`config.mk`:
```
export PLATFORM = ihp-sg13g2
export DESIGN_NAME = itof_pipe_flat
export DESIGN_NICKNAME = d
export VERILOG_FILES = /design/src/rtl/itof_pipe_if.sv /design/src/rtl/itof_pipe.sv /design/src/flat_wrapper.sv
export SDC_FILE = /design/constraint.sdc
export NUM_CORES = 1
export LEC_CHECK = 0
export BUFFER_PORTS_ARGS = -buffer_cell sg13g2_buf_2
export CAP_MARGIN = 30
export CORE_MARGIN = 25
export CORE_UTILIZATION = 44
export CTS_CLUSTER_DIAMETER = 200
export DETAILED_ROUTE_END_ITERATION = 8
export GPL_ROUTABILITY_DRIVEN = 1
export SETUP_SLACK_MARGIN = 0.15
export SLEW_MARGIN = 25
export SYNTH_ARGS = -nofsm -noshare
export SYNTH_HDL_FRONTEND = slang
export SYNTH_SLANG_ARGS = --single-unit
```
`constraint.sdc`:
```
create_clock -name clk -period 2.2 [get_ports clk]
set_input_delay 0.22 -clock clk [delete_from_list [all_inputs] [get_ports clk]]
set_output_delay 0.22 -clock clk [all_outputs]
set_load 0.05 [all_outputs]
```
`src/rtl/itof_pipe_if.sv`:
```
// rtl/itof_pipe_if.sv - request/result handshake bundle for the int32 -> float converter
interface itof_pipe_if #(
  parameter int TAG_W = 5
) ();
  logic             in_valid;
  logic             in_ready;
  logic [31:0]      s;
  logic [TAG_W-1:0] in_tag;
  logic             out_valid;
  logic             out_ready;
  logic [31:0]      d;
  logic [TAG_W-1:0] out_tag;

  modport master (
    output in_valid, s, in_tag, out_ready,
    input  in_ready, out_valid, d, out_tag
  );

  modport slave (
    input  in_valid, s, in_tag, out_ready,
    output in_ready, out_valid, d, out_tag
  );
endinterface

```
`src/rtl/itof_pipe.sv`:
```
// rtl/itof_pipe.sv - pipelined int32 -> IEEE-754 single converter (fcvt.s.w), RNE rounding
// Operand capture rank, then sign/abs, normalise and round ranks; one global stall for all ranks.
module itof_pipe #(
  parameter int TAG_W = 5
) (
  input  logic     clk,
  input  logic     rst,
  itof_pipe_if.slave io
);

  logic             stall;
  logic             adv;

  logic             v0_q;
  logic [31:0]      s0_q;
  logic [TAG_W-1:0] tag0_q;

  logic             v1_q;
  logic             sgn1_q;
  logic             zero1_q;
  logic [31:0]      mag1_q;
  logic [TAG_W-1:0] tag1_q;
  logic             sgn1_d;
  logic             zero1_d;
  logic [31:0]      mag1_d;

  logic             v2_q;
  logic             sgn2_q;
  logic             zero2_q;
  logic [30:0]      m2_q;
  logic [7:0]       e2_q;
  logic [TAG_W-1:0] tag2_q;
  logic [4:0]       lz2;
  logic [30:0]      m2_d;
  logic [7:0]       e2_d;

  logic             v3_q;
  logic [31:0]      d3_q;
  logic [TAG_W-1:0] tag3_q;
  logic [22:0]      frac3;
  logic             guard3;
  logic             sticky3;
  logic             inc3;
  logic [30:0]      ef3;
  logic [31:0]      d3_d;

  assign stall        = v3_q && !io.out_ready;
  assign adv          = !stall;
  assign io.in_ready  = adv;
  assign io.out_valid = v3_q;
  assign io.d         = d3_q;
  assign io.out_tag   = tag3_q;

  // -2^31 negates to itself, which read as unsigned is exactly the wanted magnitude
  always_comb begin
    sgn1_d  = s0_q[31];
    mag1_d  = s0_q[31] ? (~s0_q + 32'd1) : s0_q;
    zero1_d = (s0_q == 32'd0);
  end

  always_comb begin
    lz2 = 5'd0;
    for (int i = 0; i < 32; i++) begin
      if (mag1_q[i]) begin
        lz2 = 5'(31 - i);
      end
    end
    m2_d = 31'(mag1_q << lz2);
    e2_d = 8'd158 - {3'b000, lz2};
  end

  // Rounding into the packed {e, frac} lets a fraction carry bump the exponent for free
  always_comb begin
    frac3   = m2_q[30:8];
    guard3  = m2_q[7];
    sticky3 = |m2_q[6:0];
    inc3    = guard3 && (sticky3 || frac3[0]);
    ef3     = {e2_q, frac3} + {30'd0, inc3};
    d3_d    = zero2_q ? 32'h0000_0000 : {sgn2_q, ef3};
  end

  always_ff @(posedge clk) begin
    if (rst) begin
      v0_q    <= 1'b0;
      s0_q    <= 32'd0;
      tag0_q  <= '0;
      v1_q    <= 1'b0;
      sgn1_q  <= 1'b0;
      zero1_q <= 1'b0;
      mag1_q  <= 32'd0;
      tag1_q  <= '0;
      v2_q    <= 1'b0;
      sgn2_q  <= 1'b0;
      zero2_q <= 1'b0;
      m2_q    <= 31'd0;
      e2_q    <= 8'd0;
      tag2_q  <= '0;
      v3_q    <= 1'b0;
      d3_q    <= 32'd0;
      tag3_q  <= '0;
    end else if (adv) begin
      v0_q    <= io.in_valid;
      s0_q    <= io.s;
      tag0_q  <= io.in_tag;
      v1_q    <= v0_q;
      sgn1_q  <= sgn1_d;
      zero1_q <= zero1_d;
      mag1_q  <= mag1_d;
      tag1_q  <= tag0_q;
      v2_q    <= v1_q;
      sgn2_q  <= sgn1_q;
      zero2_q <= zero1_q;
      m2_q    <= m2_d;
      e2_q    <= e2_d;
      tag2_q  <= tag1_q;
      v3_q    <= v2_q;
      d3_q    <= d3_d;
      tag3_q  <= tag2_q;
    end
  end

endmodule

```
`src/flat_wrapper.sv`:
```
// flat-port wrapper written by rule: the top's interface ports become plain ports
module itof_pipe_flat 
#(
  parameter int TAG_W = 5
)
  (clk, rst, io_in_valid, io_s, io_in_tag, io_out_ready, io_in_ready, io_out_valid, io_d, io_out_tag);
  itof_pipe_if #(.TAG_W(TAG_W)) io_i ();
  input  logic clk;
  input  logic rst;
  input wire logic [$bits(io_i.in_valid)-1:0] io_in_valid;
  input wire logic [$bits(io_i.s)-1:0] io_s;
  input wire logic [$bits(io_i.in_tag)-1:0] io_in_tag;
  input wire logic [$bits(io_i.out_ready)-1:0] io_out_ready;
  output wire logic [$bits(io_i.in_ready)-1:0] io_in_ready;
  output wire logic [$bits(io_i.out_valid)-1:0] io_out_valid;
  output wire logic [$bits(io_i.d)-1:0] io_d;
  output wire logic [$bits(io_i.out_tag)-1:0] io_out_tag;
  assign io_i.in_valid = io_in_valid;
  assign io_i.s = io_s;
  assign io_i.in_tag = io_in_tag;
  assign io_i.out_ready = io_out_ready;
  assign io_in_ready = io_i.in_ready;
  assign io_out_valid = io_i.out_valid;
  assign io_d = io_i.d;
  assign io_out_tag = io_i.out_tag;
  itof_pipe #(.TAG_W(TAG_W)) u_core (.clk(clk), .rst(rst), .io(io_i));
endmodule
```
`ihp-sg13g2_excerpts/config.mk`:
```
# From ihp-sg13g2/config.mk (excerpt)
# The design's config.mk overrides what is set with ?=.
export DONT_USE_CELLS += \
sg13g2_lgcp_1 \
sg13g2_sighold \
sg13g2_slgcp_1 \
sg13g2_dfrbp_2
export CORE_MARGIN ?= 17.5
export PLACE_DENSITY ?= 0.65
export MIN_ROUTING_LAYER    ?= Metal2
export MAX_ROUTING_LAYER    ?= Metal5
```
`ihp-sg13g2_excerpts/tech.lef`:
```
# From ihp-sg13g2/lef/sg13g2_tech.lef (excerpt)
LAYER Metal1
  TYPE ROUTING ;
  DIRECTION HORIZONTAL ;
  PITCH 0.42 ;
  WIDTH 0.16 ;
END Metal1
LAYER Metal2
  TYPE ROUTING ;
  DIRECTION VERTICAL ;
  PITCH 0.48 ;
  WIDTH 0.20 ;
END Metal2
LAYER Metal3
  TYPE ROUTING ;
  DIRECTION HORIZONTAL ;
  PITCH 0.42 ;
  WIDTH 0.20 ;
END Metal3
LAYER Metal4
  TYPE ROUTING ;
  DIRECTION VERTICAL ;
  PITCH 0.48 ;
  WIDTH 0.20 ;
END Metal4
LAYER Metal5
  TYPE ROUTING ;
  DIRECTION HORIZONTAL ;
  PITCH 0.42 ;
  WIDTH 0.20 ;
END Metal5
# From ihp-sg13g2/lef/sg13g2_stdcell.lef (excerpt)
SITE CoreSite
  CLASS CORE ;
  SIZE 0.48 BY 3.78 ;
END CoreSite
```
`ihp-sg13g2_excerpts/setRC.tcl`:
```
# From ihp-sg13g2/setRC.tcl (excerpt)
# kohm/um and pF/um, for estimates until the routed wires are extracted.
set_layer_rc -layer Metal2 -resistance 2.53519E-03 -capacitance 1.69121E-04
set_layer_rc -layer Metal3 -resistance 1.54329E-03 -capacitance 1.82832E-04
set_layer_rc -layer Metal4 -resistance 6.31424E-04 -capacitance 1.66454E-04
set_layer_rc -layer Metal5 -resistance 6.84051E-04 -capacitance 8.57431E-05
set_wire_rc -signal -resistance 2.07259E-03 -capacitance 1.73072E-04
set_wire_rc -clock -resistance 2.48603E-03 -capacitance 1.44812E-04
```
`ihp-sg13g2_excerpts/cells.lib`:
```
/* Parts of the Liberty data used for synthesis and timing (excerpt, values as in the source). It
   holds, for a selection of cell families, the type with the most total area after synthesis of run
   1. Some cells of the worst setup path after synthesis of run 1 are included. Some of that path's
   arcs have their delay table, with only the index points near the path's slews and loads. Where
   several tables fit an arc's edges, the slowest sets its delay; tables that set no delay on this
   path are left out. Other cells, attributes and tables are omitted. */
/* ihp-sg13g2/lib/sg13g2_stdcell_typ_1p20V_25C.lib */
library (sg13g2_stdcell_typ_1p20V_25C) {
  delay_model : table_lookup;
  capacitive_load_unit (1,pf);
  leakage_power_unit : "1pW";
  time_unit : "1ns";
  voltage_unit : "1V";
  nom_temperature : 25;
  nom_voltage : 1.2;
  operating_conditions (sg13g2_stdcell_typ_1p20V_25C) {
    process : 1;
    temperature : 25;
    voltage : 1.2;
  }
  lu_table_template (TIMING_DELAY_7x7ds1) {
    variable_1 : input_net_transition;
    variable_2 : total_output_net_capacitance;
  }
  cell (sg13g2_a21oi_1) {
    area : 9.072;
    cell_leakage_power : 114.477;
    pin (Y) {
      direction : "output";
      function : "!((A1*A2)+B1)";
      max_capacitance : 0.3;
    }
    pin (A1) {
      direction : "input";
      capacitance : 0.00301392;
    }
    pin (A2) {
      direction : "input";
      capacitance : 0.00304949;
    }
    pin (B1) {
      direction : "input";
      capacitance : 0.00287829;
    }
  }
  cell (sg13g2_and4_1) {
    area : 14.5152;
    pin (X) {
      direction : "output";
      function : "(A*B*C*D)";
      max_capacitance : 0.3;
      timing () {
        related_pin : "D";
        timing_sense : positive_unate;
        timing_type : combinational;
        cell_rise (TIMING_DELAY_7x7ds1) {
          index_1 ("0.0186, 0.0966, 0.174");
          index_2 ("0.001, 0.0234");
          values ( \
            "0.139669, 0.222515", \
            "0.167619, 0.250848", \
            "0.188147, 0.272422" \
          );
        }
      }
    }
    pin (A) {
      direction : "input";
      capacitance : 0.00236977;
    }
    pin (B) {
      direction : "input";
      capacitance : 0.00249579;
    }
    pin (C) {
      direction : "input";
      capacitance : 0.00249119;
    }
    pin (D) {
      direction : "input";
      capacitance : 0.00249915;
    }
  }
  cell (sg13g2_buf_8) {
    area : 23.5872;
    pin (X) {
      direction : "output";
      function : "A";
      max_capacitance : 2.4;
      timing () {
        related_pin : "A";
        timing_sense : positive_unate;
        timing_type : combinational;
        cell_rise (TIMING_DELAY_7x7ds1) {
          index_1 ("0.0186, 0.0966, 0.174");
          index_2 ("0.001, 0.1872, 0.312");
          values ( \
            "0.0558704, 0.128711, 0.172578", \
            "0.0936785, 0.167695, 0.211413", \
            "0.118276, 0.194256, 0.23788" \
          );
        }
      }
    }
    pin (A) {
      direction : "input";
      capacitance : 0.00856578;
    }
  }
  cell (sg13g2_dfrbpq_1) {
    area : 48.9888;
    cell_leakage_power : 510.516;
    pin (Q) {
      direction : "output";
      function : "IQ";
      max_capacitance : 0.3;
      timing () {
        related_pin : "CLK";
        timing_sense : non_unate;
        timing_type : rising_edge;
        cell_rise (TIMING_DELAY_7x7ds1) {
          index_1 ("0.0186, 0.0966");
          index_2 ("0.001, 0.0234");
          values ( \
            "0.156312, 0.221556", \
            "0.193883, 0.259702" \
          );
        }
      }
    }
    pin (CLK) {
      direction : "input";
      capacitance : 0.00276968;
    }
    pin (D) {
      direction : "input";
      capacitance : 0.00141962;
    }
    pin (RESET_B) {
      direction : "input";
      capacitance : 0.00508666;
    }
    ff (IQ,IQN) {
      clear : "RESET_B'";
      clocked_on : "CLK";
      next_state : "D";
    }
  }
  cell (sg13g2_nand2_1) {
    area : 7.2576;
    cell_leakage_power : 81.2456;
    pin (Y) {
      direction : "output";
      function : "!(A*B)";
      max_capacitance : 0.3;
    }
    pin (A) {
      direction : "input";
      capacitance : 0.00288593;
    }
    pin (B) {
      direction : "input";
      capacitance : 0.00297812;
    }
  }
  cell (sg13g2_nand4_1) {
    area : 10.8864;
    pin (Y) {
      direction : "output";
      function : "!(A*B*C*D)";
      max_capacitance : 0.3;
      timing () {
        related_pin : "D";
        timing_sense : negative_unate;
        timing_type : combinational;
        cell_fall (TIMING_DELAY_7x7ds1) {
          index_1 ("0.0186, 0.0966, 0.174, 0.3294");
          index_2 ("0.001, 0.0234");
          values ( \
            "0.0829563, 0.26089", \
            "0.108794, 0.289985", \
            "0.1265, 0.313436", \
            "0.15249, 0.354015" \
          );
        }
      }
    }
    pin (A) {
      direction : "input";
      capacitance : 0.00287103;
    }
    pin (B) {
      direction : "input";
      capacitance : 0.00301034;
    }
    pin (C) {
      direction : "input";
      capacitance : 0.00302907;
    }
    pin (D) {
      direction : "input";
      capacitance : 0.00299934;
    }
  }
  cell (sg13g2_nor4_2) {
    area : 21.7728;
    pin (Y) {
      direction : "output";
      function : "!(A+B+C+D)";
      max_capacitance : 0.6;
      timing () {
        related_pin : "C";
        timing_sense : negative_unate;
        timing_type : combinational;
        cell_rise (TIMING_DELAY_7x7ds1) {
          index_1 ("0.0186, 0.0966, 0.174, 0.3294");
          index_2 ("0.001, 0.0468");
          values ( \
            "0.0914896, 0.366506", \
            "0.115165, 0.392629", \
            "0.13108, 0.416917", \
            "0.153907, 0.466131" \
          );
        }
      }
    }
    pin (A) {
      direction : "input";
      capacitance : 0.00575888;
    }
    pin (B) {
      direction : "input";
      capacitance : 0.00571716;
    }
    pin (C) {
      direction : "input";
      capacitance : 0.00567206;
    }
    pin (D) {
      direction : "input";
      capacitance : 0.00553397;
    }
  }
  cell (sg13g2_o21ai_1) {
    area : 9.072;
    pin (Y) {
      direction : "output";
      function : "!((A1+A2)*B1)";
      max_capacitance : 0.3;
      timing () {
        related_pin : "A2";
        timing_sense : negative_unate;
        timing_type : combinational;
        cell_rise (TIMING_DELAY_7x7ds1) {
          index_1 ("0.0186, 0.0966");
          index_2 ("0.001, 0.0234");
          values ( \
            "0.0584838, 0.216364", \
            "0.0878974, 0.251992" \
          );
        }
      }
    }
    pin (A1) {
      direction : "input";
      capacitance : 0.00337155;
    }
    pin (A2) {
      direction : "input";
      capacitance : 0.0033406;
    }
    pin (B1) {
      direction : "input";
      capacitance : 0.00320963;
    }
  }
  cell (sg13g2_xor2_1) {
    area : 14.5152;
    pin (X) {
      direction : "output";
      function : "(A^B)";
      max_capacitance : 0.3;
      timing () {
        related_pin : "B";
        timing_sense : positive_unate;
        timing_type : combinational;
        when : "!A";
        cell_fall (TIMING_DELAY_7x7ds1) {
          index_1 ("0.0966, 0.174");
          index_2 ("0.001, 0.0234");
          values ( \
            "0.112178, 0.174534", \
            "0.133433, 0.197358" \
          );
        }
      }
    }
    pin (A) {
      direction : "input";
      capacitance : 0.00574527;
    }
    pin (B) {
      direction : "input";
      capacitance : 0.00513561;
    }
  }
}
```
# Word level (Yosys, flattened, before mapping)

Index checks and enable logic that the tools add are counted.

$add $sub $neg: 3
Shift operators: 1
Muxes and demuxes: 34
Bitwise logic cells: 1
Reduce and logical (&&, ||, !) cells: 7

Operators by type and width:

| kind                  | count |
|---|---|
| $mux 5                | 32 |
| $mux 32               | 2 |
| $add 32x1->32 const B | 1 |
| $logic_not 32->1      | 1 |
| $not 32->32           | 1 |
| $shl 32x5->31         | 1 |
| $add 31x1->31         | 1 |
| $sub 8x5->8 const A   | 1 |
| $reduce_or 7->1       | 1 |
| $logic_and 1x1->1     | 2 |
| $logic_not 1->1       | 2 |
| $logic_or 1x1->1      | 1 |

Flip-flop bits (word level): 163
Input port bits: 41
Word-level logic and storage cells: 63

# Depth between registers and ports, before layout

Gate-level depths: netlist of run 1.

Depth after elaboration: 33
Mapped depth: 13

# Worst setup path after synthesis of run 1

No wires, ideal clock.

Kind: reg2reg
Start point: register u_core.m2_q[8]
End point: register u_core.d3_q[30], in the netlist u_core.io.d[30]
Setup time: 128 ps
Data arrival time: 1764 ps
Data required time: 2072 ps
Slack: 307 ps
Stages on the path, launching flop included: 12
Clock period less this slack: 1893 ps
Cells stage by stage: dfrbpq_1 -> and4_1 -> buf_8 -> and4_1 -> and4_1 -> buf_2 -> and4_1 -> nand4_1 -> nor4_2 -> nand4_1 -> xor2_1 -> o21ai_1

Cells in the longest elaborated chain, start to end: 4

RTL lines:

| what                   | line             | source |
|---|---|---|
| start, declared        | itof_pipe.sv:30  | `logic [30:0] m2_q;` |
| start signal, assigned | itof_pipe.sv:113 | `m2_q <= m2_d;` |
| $logic_or 1x1->1       | itof_pipe.sv:77  | `inc3 = guard3 && (sticky3 \|\| frac3[0]);` |
| $logic_and 1x1->1      | itof_pipe.sv:77  |  |
| $add 31x1->31 *        | itof_pipe.sv:78  | `ef3 = {e2_q, frac3} + {30'd0, inc3};` |
| $mux 32 *              | itof_pipe.sv:79  | `d3_d = zero2_q ? 32'h0000_0000 : {sgn2_q, ef3};` |
| end signal, assigned   | itof_pipe.sv:99  | `d3_q <= 32'd0;` |
| end signal, assigned   | itof_pipe.sv:117 | `d3_q <= d3_d;` |
| end, declared          | itof_pipe.sv:38  | `logic [31:0] d3_q;` |

Mark *: on every way between the ends. The rest lies on a longest branch, timed or not.
A chain may end at the register's enable or synchronous reset.

# Final worst setup path of run 1

Start point: register u_core.mag1_q[22]
End point: register u_core.e2_q[4]

Cells in the longest elaborated chain, start to end: 11

RTL lines:

| what                   | line             | source |
|---|---|---|
| start, declared        | itof_pipe.sv:21  | `logic [31:0] mag1_q;` |
| start signal, assigned | itof_pipe.sv:108 | `mag1_q <= mag1_d;` |
| $mux 5 (10 in series)  | itof_pipe.sv:64  | `if (mag1_q[i]) begin` |
| $sub 8x5->8            | itof_pipe.sv:69  | `e2_d = 8'd158 - {3'b000, lz2};` |
| end signal, assigned   | itof_pipe.sv:96  | `e2_q <= 8'd0;` |
| end signal, assigned   | itof_pipe.sv:114 | `e2_q <= e2_d;` |
| end, declared          | itof_pipe.sv:31  | `logic [7:0] e2_q;` |

Every way passes these cells.

# Use of the excerpt's cells after synthesis of run 1

Instances and area:

| library cell     | count | area (µm²) |
|---|---|---|
| dfrbpq_1         | 162   | 7936.2 |
| nand2_1          | 199   | 1444.3 |
| a21oi_1          | 110   | 997.9 |
| o21ai_1          | 77    | 698.5 |
| xor2_1           | 15    | 217.7 |
| nand4_1          | 9     | 98.0 |
| and4_1           | 6     | 87.1 |
| buf_8            | 3     | 70.8 |
| nor4_2           | 2     | 43.5 |
| other types (24) | 565   | 6240.4 |
| total            | 1148  | 17834.4 |

# Worst setup path after synthesis of run 1, arc by arc

No wires, ideal clock.

Kind: reg2reg
Launch clock arrival: 0.0000 ns

Arcs:

| library cell | timing arc | edge in and out | input slew (ns) | load capacitance (pF) | cell delay (ns) | output arrival (ns) |
|---|---|---|---|---|---|---|
| dfrbpq_1     | CLK -> Q   | rise -> rise    | 0.0000          | 0.0172                | 0.1946          | 0.1946 |
| and4_1       | B -> X     | rise -> rise    | 0.0795          | 0.0087                | 0.1793          | 0.3738 |
| buf_8        | A -> X     | rise -> rise    | 0.0610          | 0.0171                | 0.0828          | 0.4566 |
| and4_1       | D -> X     | rise -> rise    | 0.0241          | 0.0077                | 0.1663          | 0.6229 |
| and4_1       | D -> X     | rise -> rise    | 0.0571          | 0.0027                | 0.1596          | 0.7825 |
| buf_2        | A -> X     | rise -> rise    | 0.0381          | 0.0140                | 0.0853          | 0.8679 |
| and4_1       | D -> X     | rise -> rise    | 0.0408          | 0.0031                | 0.1555          | 1.0234 |
| nand4_1      | D -> Y     | rise -> fall    | 0.0400          | 0.0112                | 0.1711          | 1.1945 |
| nor4_2       | C -> Y     | fall -> rise    | 0.1604          | 0.0144                | 0.2116          | 1.4061 |
| nand4_1      | D -> Y     | rise -> fall    | 0.1915          | 0.0050                | 0.1636          | 1.5697 |
| xor2_1       | B -> X     | fall -> fall    | 0.1024          | 0.0032                | 0.1198          | 1.6894 |
| o21ai_1      | A2 -> Y    | fall -> rise    | 0.0543          | 0.0014                | 0.0749          | 1.7643 |

Data arrival time: 1.7643 ns
Data required time: 2.0717 ns
Slack: 0.3073 ns

==> impl_results.rst, run 1 <==
.. list-table::
   :header-rows: 1

   * - Metric
     - Value
   * - Result of the run
     - complete, but fails checks
   * - Violations in the final reports
     - max-fanout violations
   * - Worst Max-Slew Pin Slew
     - between 0.3 and 0.4 ns
   * - Drt pass-1 iters
     - 5
   * - Count of port buffers added during placement
     - 79
   * - Width of the die
     - roughly 250 microns
   * - Number of hold violations in the final report
     - 0
   * - Part of the total power dissipated in the clock network
     - 0.337
   * - Dominant combinational cell family by area after synthesis
     - simple AND/OR/NAND/NOR gates
   * - Detailed-routed wire length on Metal4
     - between 1 and 1.5 mm
   * - FMAX
     - approximately 0.5 GHz
   * - Power per cell area
     - 419.2 nW/um^2
   * - Leak Pwr
     - 1.212 uW
   * - Area of the placeable core
     - about 40,000 sq um
   * - Maximum number of pins on one net before global-route repair
     - 17
   * - Share of final-layout standard cells stronger than drive strength 1
     - 0.1281
   * - Switching power as a share of total power
     - 0.2129
   * - Number of nets in the final layout
     - about 1,500
   * - Fraction of synthesized cell area taken by the top area cell type
     - 0.4450
   * - Multiplexer area fraction after synthesis
     - 0.07895
   * - Hold slack
     - about 0.028 ns
   * - Total global routing overflow
     - 0
   * - Post-synthesis instance area
     - between 15,000 and 20,000 sq um
   * - Post-route Metal2 wirelength
     - roughly 18 mm
   * - Most frequent cell after synthesis
     - sg13g2_nand2_1
   * - Skew-Pair Late Insertion Delay
     - around 0.37 ns
   * - CTS Buf Count
     - 49
   * - Final Routed Wirelength
     - approximately 36 mm
   * - IR Drop Worst-Case VDD
     - a little under 8 mV
   * - Power Internal
     - between 7000 and 8000 uW
   * - Total of max-cap violations
     - 0
   * - First-pass GRT wire length
     - between 50 and 60 mm
   * - Top Ports
     - 80
   * - Proportion of synthesized chip area in sequential cells
     - 0.4450
   * - Synth Instances
     - ~1,100
   * - Post-synthesis share of cell area spent on and, or, nand and nor gates
     - 0.2235
   * - Top_reg_cell synth
     - sg13g2_dfrbpq_1
   * - Root Driver
     - sg13g2_buf_8
   * - Largest cells by area after synthesis
     - sg13g2_dfrbpq_1, sg13g2_nand2_1, sg13g2_a21oi_1
   * - Fraction of the mapped netlist area in compound gates
     - 0.1358
   * - Setup Crit Path Kind
     - flip-flop to flip-flop
   * - Critical Path AT
     - around 2.2 ns
   * - Netlist cell types
     - 33
   * - Share of total power in combinational logic
     - 0.176
   * - Number of global-route vias before repair
     - roughly 9,000
   * - Unrepaired setup endpoints after global routing
     - yes
   * - Global-route usage over all layers
     - 0.07452
   * - Clk buf depth
     - 3
   * - Ant. Diodes
     - 0
   * - Sum of Metal3 wire segment lengths after detailed routing
     - about 16 mm
   * - Dpl hpwl
     - around 28 mm
   * - Max transition margin
     - 0.8428
   * - Xor/xnor share of the synthesized area
     - 0.04883
   * - Topmost layer with routed signal wires
     - Metal5
   * - Setup total negative slack
     - 0 ns
   * - Weighted congestion at the end of routability-driven global placement
     - approximately 0.51
   * - Minimum clock period
     - 1.962 ns
   * - Count of unresolved DRC violations after routing
     - 0
   * - Minimum setup slack among reg-to-reg paths
     - between 0.2 and 0.25 ns
   * - Layout-stage area growth over the synthesis result
     - 23.35%
   * - Most numerous cell types in the synthesized netlist
     - sg13g2_nand2_1, sg13g2_dfrbpq_1, sg13g2_nor2_1
   * - Clock tree from TritonCTS
     - built
   * - Number of max-fanout violations in the final report
     - 1
   * - Tapcells
     - 0
   * - 1st-iter DRT viols
     - 547
   * - Final setup violation count
     - 0
   * - Post-detailed-route via-to-cell ratio
     - 5.865
   * - Die Outline Area
     - about 63,000 sq um
   * - Final count of pins violating max slew
     - 0
   * - Cell type contributing the most total cell area after synthesis
     - sg13g2_dfrbpq_1
   * - Post-Syn Area per Cell
     - ~16 sq um
   * - Share of the clock period used by the worst path after layout
     - 0.8917
   * - Routed Antenna Nets
     - 0
   * - Post-route clock skew
     - between 0.01 and 0.015 ns
   * - Maximum fanout along the worst path
     - 8
   * - Net Switching
     - roughly 2000 uW
   * - Clock input transition at the sequential cells of the worst setup and hold paths
     - ~0.03 ns
   * - Flops & latches, synth
     - 162
   * - Data required time of the critical path
     - 2.44 ns
   * - Total clock sinks
     - roughly 160
   * - Critical Path Start Type
     - flip-flop
   * - Fraction of power consumed by sequential logic
     - 0.486
   * - Chip height
     - approximately 250 microns
   * - Number of warnings printed during yosys synthesis
     - 1
   * - Number of antenna violations at the first check in global routing
     - 0
   * - CTS HTree Levels
     - 5
   * - Row count
     - 52
   * - Initial core utilization
     - 0.4522
   * - DR vias
     - 8,791
   * - Core occupancy in the finished layout
     - 0.5578
   * - Average routed wire per standard cell
     - ~24 microns
   * - Worst min path class
     - primary input to flip-flop
   * - Kind of end point of the critical path
     - flip-flop
==> state kept, by name, summed over array words and instances, names as in the netlist, 5 cells and up <==
register	flops
u_core.tag2_q	5
u_core.mag1_q	32
u_core.io.out_tag	5
u_core.e2_q	7
u_core.s0_q	32
u_core.m2_q	31
u_core.io.d	32
u_core.tag1_q	5
u_core.tag0_q	5
==> worst paths after layout <==
check	startpoint	to	cells after the start
max reg2reg	u_core.mag1_q[22]	u_core.e2_q[4]	11
min reg2reg	u_core.io.d[26]	u_core.io.d[26]	2
min	io_s[21]	u_core.s0_q[21]	3
max	u_core.mag1_q[22]	u_core.e2_q[4]	11
==> power by group through the flow <==
stage	logic, uW	registers, uW	clock network, uW
floorplan	1140	4520	0
global placement	1510	4500	0
detailed placement	1520	4510	0
CTS	1530	4480	3160
global route	1760	4510	3300
finish	1630	4490	3110
==> logic make-up (layout without fill, tap and decap cells) <==
group / Yosys count / in the layout
and+or+nand+nor: 482 / 482
DFF: 162 / 162
buffers and inverters: 149 / 339
AOI/OAI and AO/OA: 245 / 245
other: 1 / 162
xor gates and xnor gates: 60 / 60
muxes: 49 / 49
==> metal layers <==
metal   global-route usage  vias to the layer above
Metal1                   -                     4651
Metal2              0.1845                     3927
Metal3              0.1192                      209
Metal4            0.001103                        4
Metal5                   0                        -
==> metrics by stage <==
| step | cells | power [uW] | instance area (sq um) | setup WS (ns) |
|---|---|---|---|---|
| 3_5_place_dp | 1414 | 6024 | 19780 | 0.1038 |
| 4_1_cts | 1469 | 9163 | 21350 | 0.1714 |
| 2_1_floorplan | 1309 | 5666 | 19000 | 0.3073 |
| 3_3_place_gp | 1414 | 6006 | 19780 | 0.09721 |
| 6_report | 1499 | 9222 | 22000 | 0.2382 |
| 5_1_grt | 1499 | 9571 | 22000 | 0.1279 |
==> layout by cell type, fill, tap and decap left out, types with 21 or more instances in the layout <==
cell type / count
sg13g2_o21ai_1: 77
sg13g2_buf_1: 124
sg13g2_dlygate4sd3_1: 22
sg13g2_xnor2_1: 45
sg13g2_a21oi_1: 109
sg13g2_mux4_1: 26
sg13g2_buf_2: 97
sg13g2_tiehi: 162
sg13g2_buf_8: 39
sg13g2_a221oi_1: 24
sg13g2_nor3_1: 39
sg13g2_nor2_1: 115
sg13g2_nand2b_1: 21
sg13g2_inv_1: 34
sg13g2_a22oi_1: 30
sg13g2_mux2_1: 23
sg13g2_dfrbpq_1: 147
sg13g2_nand2_1: 197
==> area by class of cell <==
cell class	count	area [sq um]
multi-input combinational	836	8789
inverter	32	174.2
clock buffer	49	1504
timing repair buffer	256	2382
clock inverter	2	10.89
sequential	162	7963
fill	2194	17440
tie	162	1176
==> worst max-delay path: stages, from the launching register on <==
cell,delay (ns)
sg13g2_dfrbpq_1,0.19
sg13g2_buf_1,0.14
sg13g2_or4_1,0.23
sg13g2_a21oi_1,0.08
sg13g2_o21ai_1,0.07
sg13g2_a21o_2,0.18
sg13g2_buf_2,0.15
sg13g2_buf_1,0.14
sg13g2_nor4_1,0.32
sg13g2_xnor2_1,0.16
sg13g2_nand2_1,0.08
sg13g2_a21oi_1,0.08
==> what timing repair did <==
item / in CTS / in global routing
resized for setup: 0 / 51
setup buffers: 2 / 10
hold buffers: 2 / 20
pin swaps: 1 / 14
endpoints found under the hold margin: 2 / 20
endpoints found under the setup margin: 7 / 44
Power figures use the tool's default switching activity.
==> run 2, diff against run 1 <==
--- a/config.mk
+++ b/config.mk
@@ -12,6 +12,7 @@
 export CTS_CLUSTER_DIAMETER = 200
 export DETAILED_ROUTE_END_ITERATION = 8
 export GPL_ROUTABILITY_DRIVEN = 1
+export PLACE_DENSITY = 0.61
 export SETUP_SLACK_MARGIN = 0.15
 export SLEW_MARGIN = 25
 export SYNTH_ARGS = -nofsm -noshare
==> constraint.sdc (replaced) <==
create_clock -name clk -period 1.8 [get_ports clk]
set_input_delay 0.18 -clock clk [delete_from_list [all_inputs] [get_ports clk]]
set_output_delay 0.18 -clock clk [all_outputs]
set_load 0.05 [all_outputs]
==> run 2 against run 1 <==
Compared with the run above:
- the run ends with max-fanout violations, negative setup slack unresolved
- die area did not move
- sequential share of layout area fell by 3.6 points
- worst hold slack got worse by 0.0014 ns
- critical path depth rose by 3
- largest cell class unchanged
==> impl_results.rst, run 2 (same netlist as run 1, synthesis figures left out) <==
.. list-table::
   :header-rows: 1

   * - Metric
     - Value
   * - Power per cell area
     - 488.3 nW/um^2 (+16%)
   * - Post-route standard cell area excluding fillers
     - 24,420 sq um (+11%)
   * - Dpl hpwl
     - 29.08 mm (+5.2%)
   * - CTS Buf Count
     - 49 (unchanged)
   * - Maximum number of pins on one net before global-route repair
     - 17 (unchanged)
   * - Setup Crit Path Kind
     - flip-flop to flip-flop
   * - Result of the run
     - complete, but fails checks
   * - Final count of pins violating max slew
     - 0 (unchanged)
   * - Worst min path class
     - primary input to flip-flop
   * - Post-route clock skew
     - 0.01900 ns (+0.007220 ns)
   * - Maximum fanout along the worst path
     - 5 (-3)
   * - Weighted congestion at the end of routability-driven global placement
     - 0.5369 (+4.6%)
   * - Share of the clock period used by the worst path after layout
     - 1.118 (+0.2263)
   * - Ant. Diodes
     - 0 (unchanged)
   * - Critical Path Start Type
     - flip-flop
   * - Initial core utilization
     - 0.4522 (unchanged)
   * - Final Routed Wirelength
     - 38.97 mm (+9.8%)
   * - Drt pass-1 iters
     - 5 (unchanged)
   * - Cell-by-cell trace of the critical path
     - buf_2 > nor4_2 > nor2b_2 > o21ai_1 > a21o_2 > buf_8 > buf_16 > buf_16 > mux4_1 > buf_2 > nand2_2 > o21ai_1 > nor2_1 > a221oi_1
   * - Number of max-fanout violations in the final report
     - 1 (unchanged)
   * - Tapcells
     - 0 (unchanged)
   * - First-pass GRT wire length
     - 60.18 mm (+7.3%)
   * - Switching power as a share of total power
     - 0.2200 (+0.007037)
   * - Number of antenna violations at the first check in global routing
     - 0 (unchanged)
   * - Global-route usage over all layers
     - 0.08029 (+0.005769)
   * - Post-DP Area
     - 20,890 sq um (+5.6%)
   * - Total clock sinks
     - 162 (unchanged)
   * - Clk buf depth
     - 3 (unchanged)
   * - Clock input transition at the sequential cells of the worst setup and hold paths
     - 0.03 ns (about the same)
   * - Layout-stage area growth over the synthesis result
     - 36.90%
   * - DR vias
     - 9,482 (+7.9%)
   * - Count of unresolved DRC violations after routing
     - 0 (unchanged)
   * - Routed Antenna Nets
     - 0 (unchanged)
   * - Part of the total power dissipated in the clock network
     - 0.324 (-0.013)
   * - Width of the die
     - 251.3 microns (unchanged)
   * - Chip height
     - 251.3 microns (unchanged)
   * - Unrepaired setup endpoints after global routing
     - yes
   * - Top Ports
     - 80 (unchanged)
   * - Placement Setup Slack
     - -0.2387 ns (-0.3425 ns)
   * - Number of nets in the final layout
     - 1,738 (+13%)
   * - Count of port buffers added during placement
     - 79 (unchanged)
   * - Violations in the final reports
     - max-fanout violations, negative setup slack
   * - Worst Max-Slew Pin Slew
     - 0.3664 ns (-0.02770 ns)
   * - Share of final-layout standard cells stronger than drive strength 1
     - 0.1848 (+0.05673)
   * - Post-detailed-route via-to-cell ratio
     - 5.581 (-4.8%)
   * - Top library cells by usage in the layout, fill and taps aside
     - sg13g2_buf_1, sg13g2_nand2_1, sg13g2_tiehi, sg13g2_dfrbpq_1, sg13g2_buf_2
   * - Power Internal
     - 9299 uW (+28%)
   * - Minimum clock period
     - 2.013 ns (+0.05069 ns)
   * - Kind of end point of the critical path
     - flip-flop
   * - Final setup violation count
     - 45 (+45)
   * - Share of total power in combinational logic
     - 0.219 (+0.043)
   * - Total of max-cap violations
     - 0 (unchanged)
   * - CTS HTree Levels
     - 5 (unchanged)
   * - Commonest non-fill, non-tap cell in the layout
     - sg13g2_buf_1
   * - Number of hold violations in the final report
     - 0 (unchanged)
   * - Skew-Pair Late Insertion Delay
     - 0.38 ns (about the same)
   * - Area of the placeable core
     - 39,440 sq um (unchanged)
   * - FMAX
     - 0.4969 GHz (-2.5%)
   * - Number of global-route vias before repair
     - 9,549 (+5.9%)
   * - Largest stage delay on the critical path
     - 0.23 ns (-0.09 ns)
   * - Critical Path AT
     - 2.23 ns (+0.03 ns)
   * - Leak Pwr
     - 1.090 uW (-10%)
   * - Data required time of the critical path
     - 2.02 ns (-0.42 ns)
   * - Core occupancy in the finished layout
     - 0.6191 (+0.06128)
   * - IR Drop Worst-Case VDD
     - 14.94 mV (+90%)
   * - Root Driver
     - sg13g2_buf_8
   * - Max transition margin
     - 0.8539 (+0.01105)
   * - Net Switching
     - 2623 uW (+34%)
   * - Clock tree from TritonCTS
     - built
   * - Die Outline Area
     - 63,170 sq um (unchanged)
   * - Fraction of power consumed by sequential logic
     - 0.457 (-0.029)
   * - Hold slack
     - 0.02707 ns (-0.001372 ns)
   * - Slowest-stage cell, CP
     - sg13g2_mux4_1
   * - 1st-iter DRT viols
     - 491 (-10%)
   * - Slack of the critical path
     - -0.2125 ns (-0.4507 ns)
   * - Total global routing overflow
     - 0 (unchanged)
   * - Average routed wire per standard cell
     - 22.94 microns (-3.1%)
   * - Row count
     - 52 (unchanged)
-- run 2: cell types whose count changed in the layout (fill, tap and decap cells not counted), sizes merged --
cell / change
buf: +186
dlygate4sd3: +14
-- run 2: path summary, 6_finish.rpt --
path / start / to / slack [ns] / cells past startpoint
hold reg to reg: u_core.io.d[24] / u_core.io.d[24] / 0.29 / 2
setup / recovery: u_core.mag1_q[4] / u_core.m2_q[22] / -0.21 / 14
hold / removal: io_s[1] / u_core.s0_q[1] / 0.03 / 3
setup reg to reg: u_core.mag1_q[4] / u_core.m2_q[22] / -0.21 / 14
-- run 2: area by class of cell --
| class | count | area, sq um |
|---|---|---|
| Clock inverter | 2 | 10.89 |
| Inverter | 32 | 177.8 |
| Fill cell | 2117 | 15020 |
| Tie cell | 162 | 1176 |
| Timing Repair Buffer | 454 | 4476 |
| Clock buffer | 51 | 1519 |
| Sequential cell | 162 | 7967 |
| Multi-Input combinational cell | 836 | 9090 |
-- run 2: worst max-delay path: cells and delay by family, from the launching register on --
family	cells	cell delay [ns]
compound gates	4	0.54
flops	1	0.18
buf+inv	5	0.43
mux	1	0.23
simple gates	4	0.49
-- run 2: stage by stage --
stage,power (uW),instances,setup TNS (ns)
after floorplan,6984,1309,0
after global placement,7570,1527,-2.219
after detailed placement,7591,1527,-2.973
after CTS,11750,1661,-2.852
after global routing,12380,1699,-10.10
final,11920,1699,-5.014
-- run 2: repair_timing --
item                                    4_1_cts  5_1_grt
endpoints found under the setup margin       53       65
pin swaps                                    58       60
setup buffers                                45       38
hold buffers                                 36        0
endpoints found under the hold margin        36        0
gates resized for setup                      77       71
-- run 2: power groups by stage --
stage / clock network [uW] / registers (uW) / logic [uW]
3_5_place_dp: 0 / 5480 / 2110
5_1_grt: 4100 / 5480 / 2800
2_1_floorplan: 0 / 5530 / 1450
4_1_cts: 3930 / 5450 / 2370
3_3_place_gp: 0 / 5480 / 2090
6_report: 3860 / 5450 / 2610
-- run 2: metal layers --
layer	wire length (microns)	vias up	GRT usage
Metal1	-	5042	-
Metal2	21000	4209	0.2027
Metal3	16110	231	0.1218
Metal4	1855	0	0.005789
Metal5	0	-	0
==> run 3, diff against run 2 <==
--- a/config.mk
+++ b/config.mk
@@ -12,6 +12,7 @@
 export CTS_CLUSTER_DIAMETER = 200
 export DETAILED_ROUTE_END_ITERATION = 8
 export GPL_ROUTABILITY_DRIVEN = 1
+export GPL_TIMING_DRIVEN = 0
 export PLACE_DENSITY = 0.61
 export SETUP_SLACK_MARGIN = 0.15
 export SLEW_MARGIN = 25
==> run 3 against run 2 <==
Compared with the run above:
- the flow still finishes with violations (max-fanout violations, negative setup slack)
- routed wire length increased by 26%
- cell count increased by 3.1%
- utilization increased by 5.2 points
- clock skew decreased by 0.0096 ns
- critical path depth increased by 5
- register-to-register slack got worse by 0.15 ns
- cell area increased by 8.5%
- critical endpoint is now u_core.m2_q[17]
- clock-buffer cell count decreased by 1
- global-route usage increased by 2.0 points
- worst hold slack improved by 0.12 ns
- combinational power increased by 33%
==> impl_results.rst, run 3 (same netlist as run 1, synthesis figures left out) <==
.. list-table::
   :header-rows: 1

   * - Metric
     - Value
   * - Clock tree from TritonCTS
     - built
   * - Number of antenna violations at the first check in global routing
     - 0 (unchanged)
   * - Cell total after placement
     - 1,475 (-3.4%)
   * - Number of standard cells in the layout, taps in and fillers out
     - 1,752 (+3.1%)
   * - Power per cell area
     - 483.0 nW/um^2 (-1.1%)
   * - Largest stage delay on the critical path
     - 0.19 ns (-0.04 ns)
   * - First-pass GRT wire length
     - 71.97 mm (+20%)
   * - Number of nets in the final layout
     - 1,792 (+3.1%)
   * - Part of the total power dissipated in the clock network
     - 0.304 (-0.020)
   * - Clk buf depth
     - 3 (unchanged)
   * - Die Outline Area
     - 63,170 sq um (unchanged)
   * - Number of hold violations in the final report
     - 0 (unchanged)
   * - Cell-by-cell trace of the critical path
     - buf_2 > buf_8 > buf_1 > buf_2 > nor4_2 > o21ai_1 > nand3_1 > a221oi_1 > buf_4 > buf_8 > buf_16 > mux4_1 > buf_1 > buf_1 > buf_1 > buf_1 > mux2_2 > o21ai_1 > a221oi_1
   * - Combined buffer and inverter count along the critical path
     - 11 (+6)
   * - IR Drop Worst-Case VDD
     - 13.35 mV (-11%)
   * - Switching power as a share of total power
     - 0.2289 (+0.008952)
   * - Share of total power in combinational logic
     - 0.272 (+0.053)
   * - Fill count
     - 1,885 (-11%)
   * - Width of the die
     - 251.3 microns (unchanged)
   * - Power Internal
     - 9864 uW (+6.1%)
   * - Count of unresolved DRC violations after routing
     - 0 (unchanged)
   * - Origin of the worst setup path
     - u_core.mag1_q[5]
   * - Drt pass-1 iters
     - 5 (unchanged)
   * - Global-route usage over all layers
     - 0.09991 (+0.01963)
   * - Final Routed Wirelength
     - 49.27 mm (+26%)
   * - Clock input transition at the sequential cells of the worst setup and hold paths
     - 0.03 ns (about the same)
   * - Row count
     - 52 (unchanged)
   * - Worst r2r src
     - u_core.mag1_q[5]
   * - Max transition margin
     - 0.8566 (+0.002702)
   * - Setup Crit Path Kind
     - flip-flop to flip-flop
   * - Root Driver
     - sg13g2_buf_8
   * - Hold slack
     - 0.1454 ns (+0.1183 ns)
   * - Startpoint of the most critical hold path
     - rst
   * - Total of max-cap violations
     - 0 (unchanged)
   * - Average routed wire per standard cell
     - 28.12 microns (+23%)
   * - Total clock sinks
     - 162 (unchanged)
   * - Net Switching
     - 2929 uW (+12%)
   * - Data required time of the critical path
     - 2.05 ns (+0.03 ns)
   * - Total global routing overflow
     - 0 (unchanged)
   * - Top Ports
     - 80 (unchanged)
   * - Leak Pwr
     - 1.035 uW (-5.0%)
   * - Dpl hpwl
     - 34.48 mm (+19%)
   * - FMAX
     - 0.4614 GHz (-7.1%)
   * - Minimum clock period
     - 2.167 ns (+0.1546 ns)
   * - Kind of end point of the critical path
     - flip-flop
   * - Count of port buffers added during placement
     - 79 (unchanged)
   * - Top library cells by usage in the layout, fill and taps aside
     - sg13g2_buf_1, sg13g2_nand2_1, sg13g2_tiehi, sg13g2_dfrbpq_1, sg13g2_buf_2
   * - Commonest non-fill, non-tap cell in the layout
     - sg13g2_buf_1
   * - CTS Buf Count
     - 49 (unchanged)
   * - Layout-stage area growth over the synthesis result
     - 48.49%
   * - Weighted congestion at the end of routability-driven global placement
     - 0.5149 (-4.1%)
   * - Core occupancy in the finished layout
     - 0.6716 (+0.05245)
   * - Initial core utilization
     - 0.4522 (unchanged)
   * - Fraction of power consumed by sequential logic
     - 0.424 (-0.033)
   * - Share of the clock period used by the worst path after layout
     - 1.204 (+0.08591)
   * - Maximum fanout along the worst path
     - 6 (+1)
   * - Tapcells
     - 0 (unchanged)
   * - Final count of pins violating max slew
     - 0 (unchanged)
   * - Critical Path AT
     - 2.41 ns (+0.18 ns)
   * - Area of the placeable core
     - 39,440 sq um (unchanged)
   * - Skew-Pair Late Insertion Delay
     - 0.38 ns (about the same)
   * - DR vias
     - 10,460 (+10%)
   * - Kind of cell adding the most delay to the critical path
     - buffers and inverters
   * - Worst min path class
     - primary input to flip-flop
   * - Number of global-route vias before repair
     - 10,210 (+6.9%)
   * - 1st-iter DRT viols
     - 859 (+75%)
   * - CTS HTree Levels
     - 5 (unchanged)
   * - Number of max-fanout violations in the final report
     - 1 (unchanged)
   * - Slowest-stage cell, CP
     - sg13g2_a221oi_1
   * - Ant. Diodes
     - 0 (unchanged)
   * - Chip height
     - 251.3 microns (unchanged)
   * - Slack of the critical path
     - -0.3672 ns (-0.1546 ns)
   * - Maximum number of pins on one net before global-route repair
     - 17 (unchanged)
   * - Post-detailed-route via-to-cell ratio
     - 5.970 (+7.0%)
   * - Critical Path Start Type
     - flip-flop
   * - Share of final-layout standard cells stronger than drive strength 1
     - 0.2255 (+0.04064)
   * - Result of the run
     - complete, but fails checks
   * - Violations in the final reports
     - max-fanout violations, negative setup slack
   * - Routed Antenna Nets
     - 0 (unchanged)
   * - Post-route clock skew
     - 0.009357 ns (-0.009639 ns)
   * - Worst Max-Slew Pin Slew
     - 0.3596 ns (-0.006776 ns)
   * - Unrepaired setup endpoints after global routing
     - yes
   * - Most frequent cell on the critical path
     - sg13g2_buf_1
   * - Final setup violation count
     - 54 (+20%)
-- run 3: worst paths after layout --
kind / to / slack, ns / depth (start not counted)
min reg2reg: u_core.io.d[25] / 0.28 / 2
max: u_core.m2_q[17] / -0.37 / 19
min: u_core.m2_q[20] / 0.15 / 4
max reg2reg: u_core.m2_q[17] / -0.37 / 19
-- run 3: power groups by stage --
stage	clock [uW]	combinational (uW)	sequential [uW]
after global placement	0	2000	5450
after global routing	4100	3650	5450
after CTS	3930	3040	5420
after detailed placement	0	2110	5460
after floorplan	0	1450	5530
final	3890	3480	5420
-- run 3: through the flow --
stage	total power [uW]	setup slack [ns]	cell area (sq um)	setup TNS (ns)
floorplan	6984	0.02473	19230	0
global placement	7459	-0.4849	19940	-12.86
detailed placement	7577	-1.019	20580	-31.42
CTS	12390	-0.2818	25340	-6.345
global route	13200	-0.4696	26480	-17.21
finish	12790	-0.3672	26480	-11.29
-- run 3: timing repair --
action / in CTS / in global routing
setup endpoints to repair: 124 / 91
resized for setup: 228 / 100
pin swaps: 90 / 77
hold endpoints to repair: 38 / 0
setup buffers: 127 / 60
hold buffers: 38 / 0
-- run 3: cell type report --
cell class              count  area [sq um]  area share
multi-input cells         836          9208      0.3477
plain buffers             117          1550     0.05851
repair buffers            391          4884      0.1844
clock inverters             2         10.89   0.0004110
tie cells                 162          1176     0.04439
clock buffers              50          1511     0.05707
inverters                  32         183.3    0.006919
flip-flops and latches    162          7962      0.3006
-- run 3: worst min-delay path, cell delays in order --
cell,delay [ns]
sg13g2_buf_2,0.06
sg13g2_nor2_1,0.11
sg13g2_o21ai_1,0.07
sg13g2_o21ai_1,0.07
-- run 3: routing by layer --
layer / wire (microns) / share of wire / global-route usage
Metal4: 4426 / 0.090 / 0.01165
Metal2: 24760 / 0.50 / 0.2515
Metal3: 19990 / 0.41 / 0.1486
Metal5: 92 / 0.0019 / 0.00005512
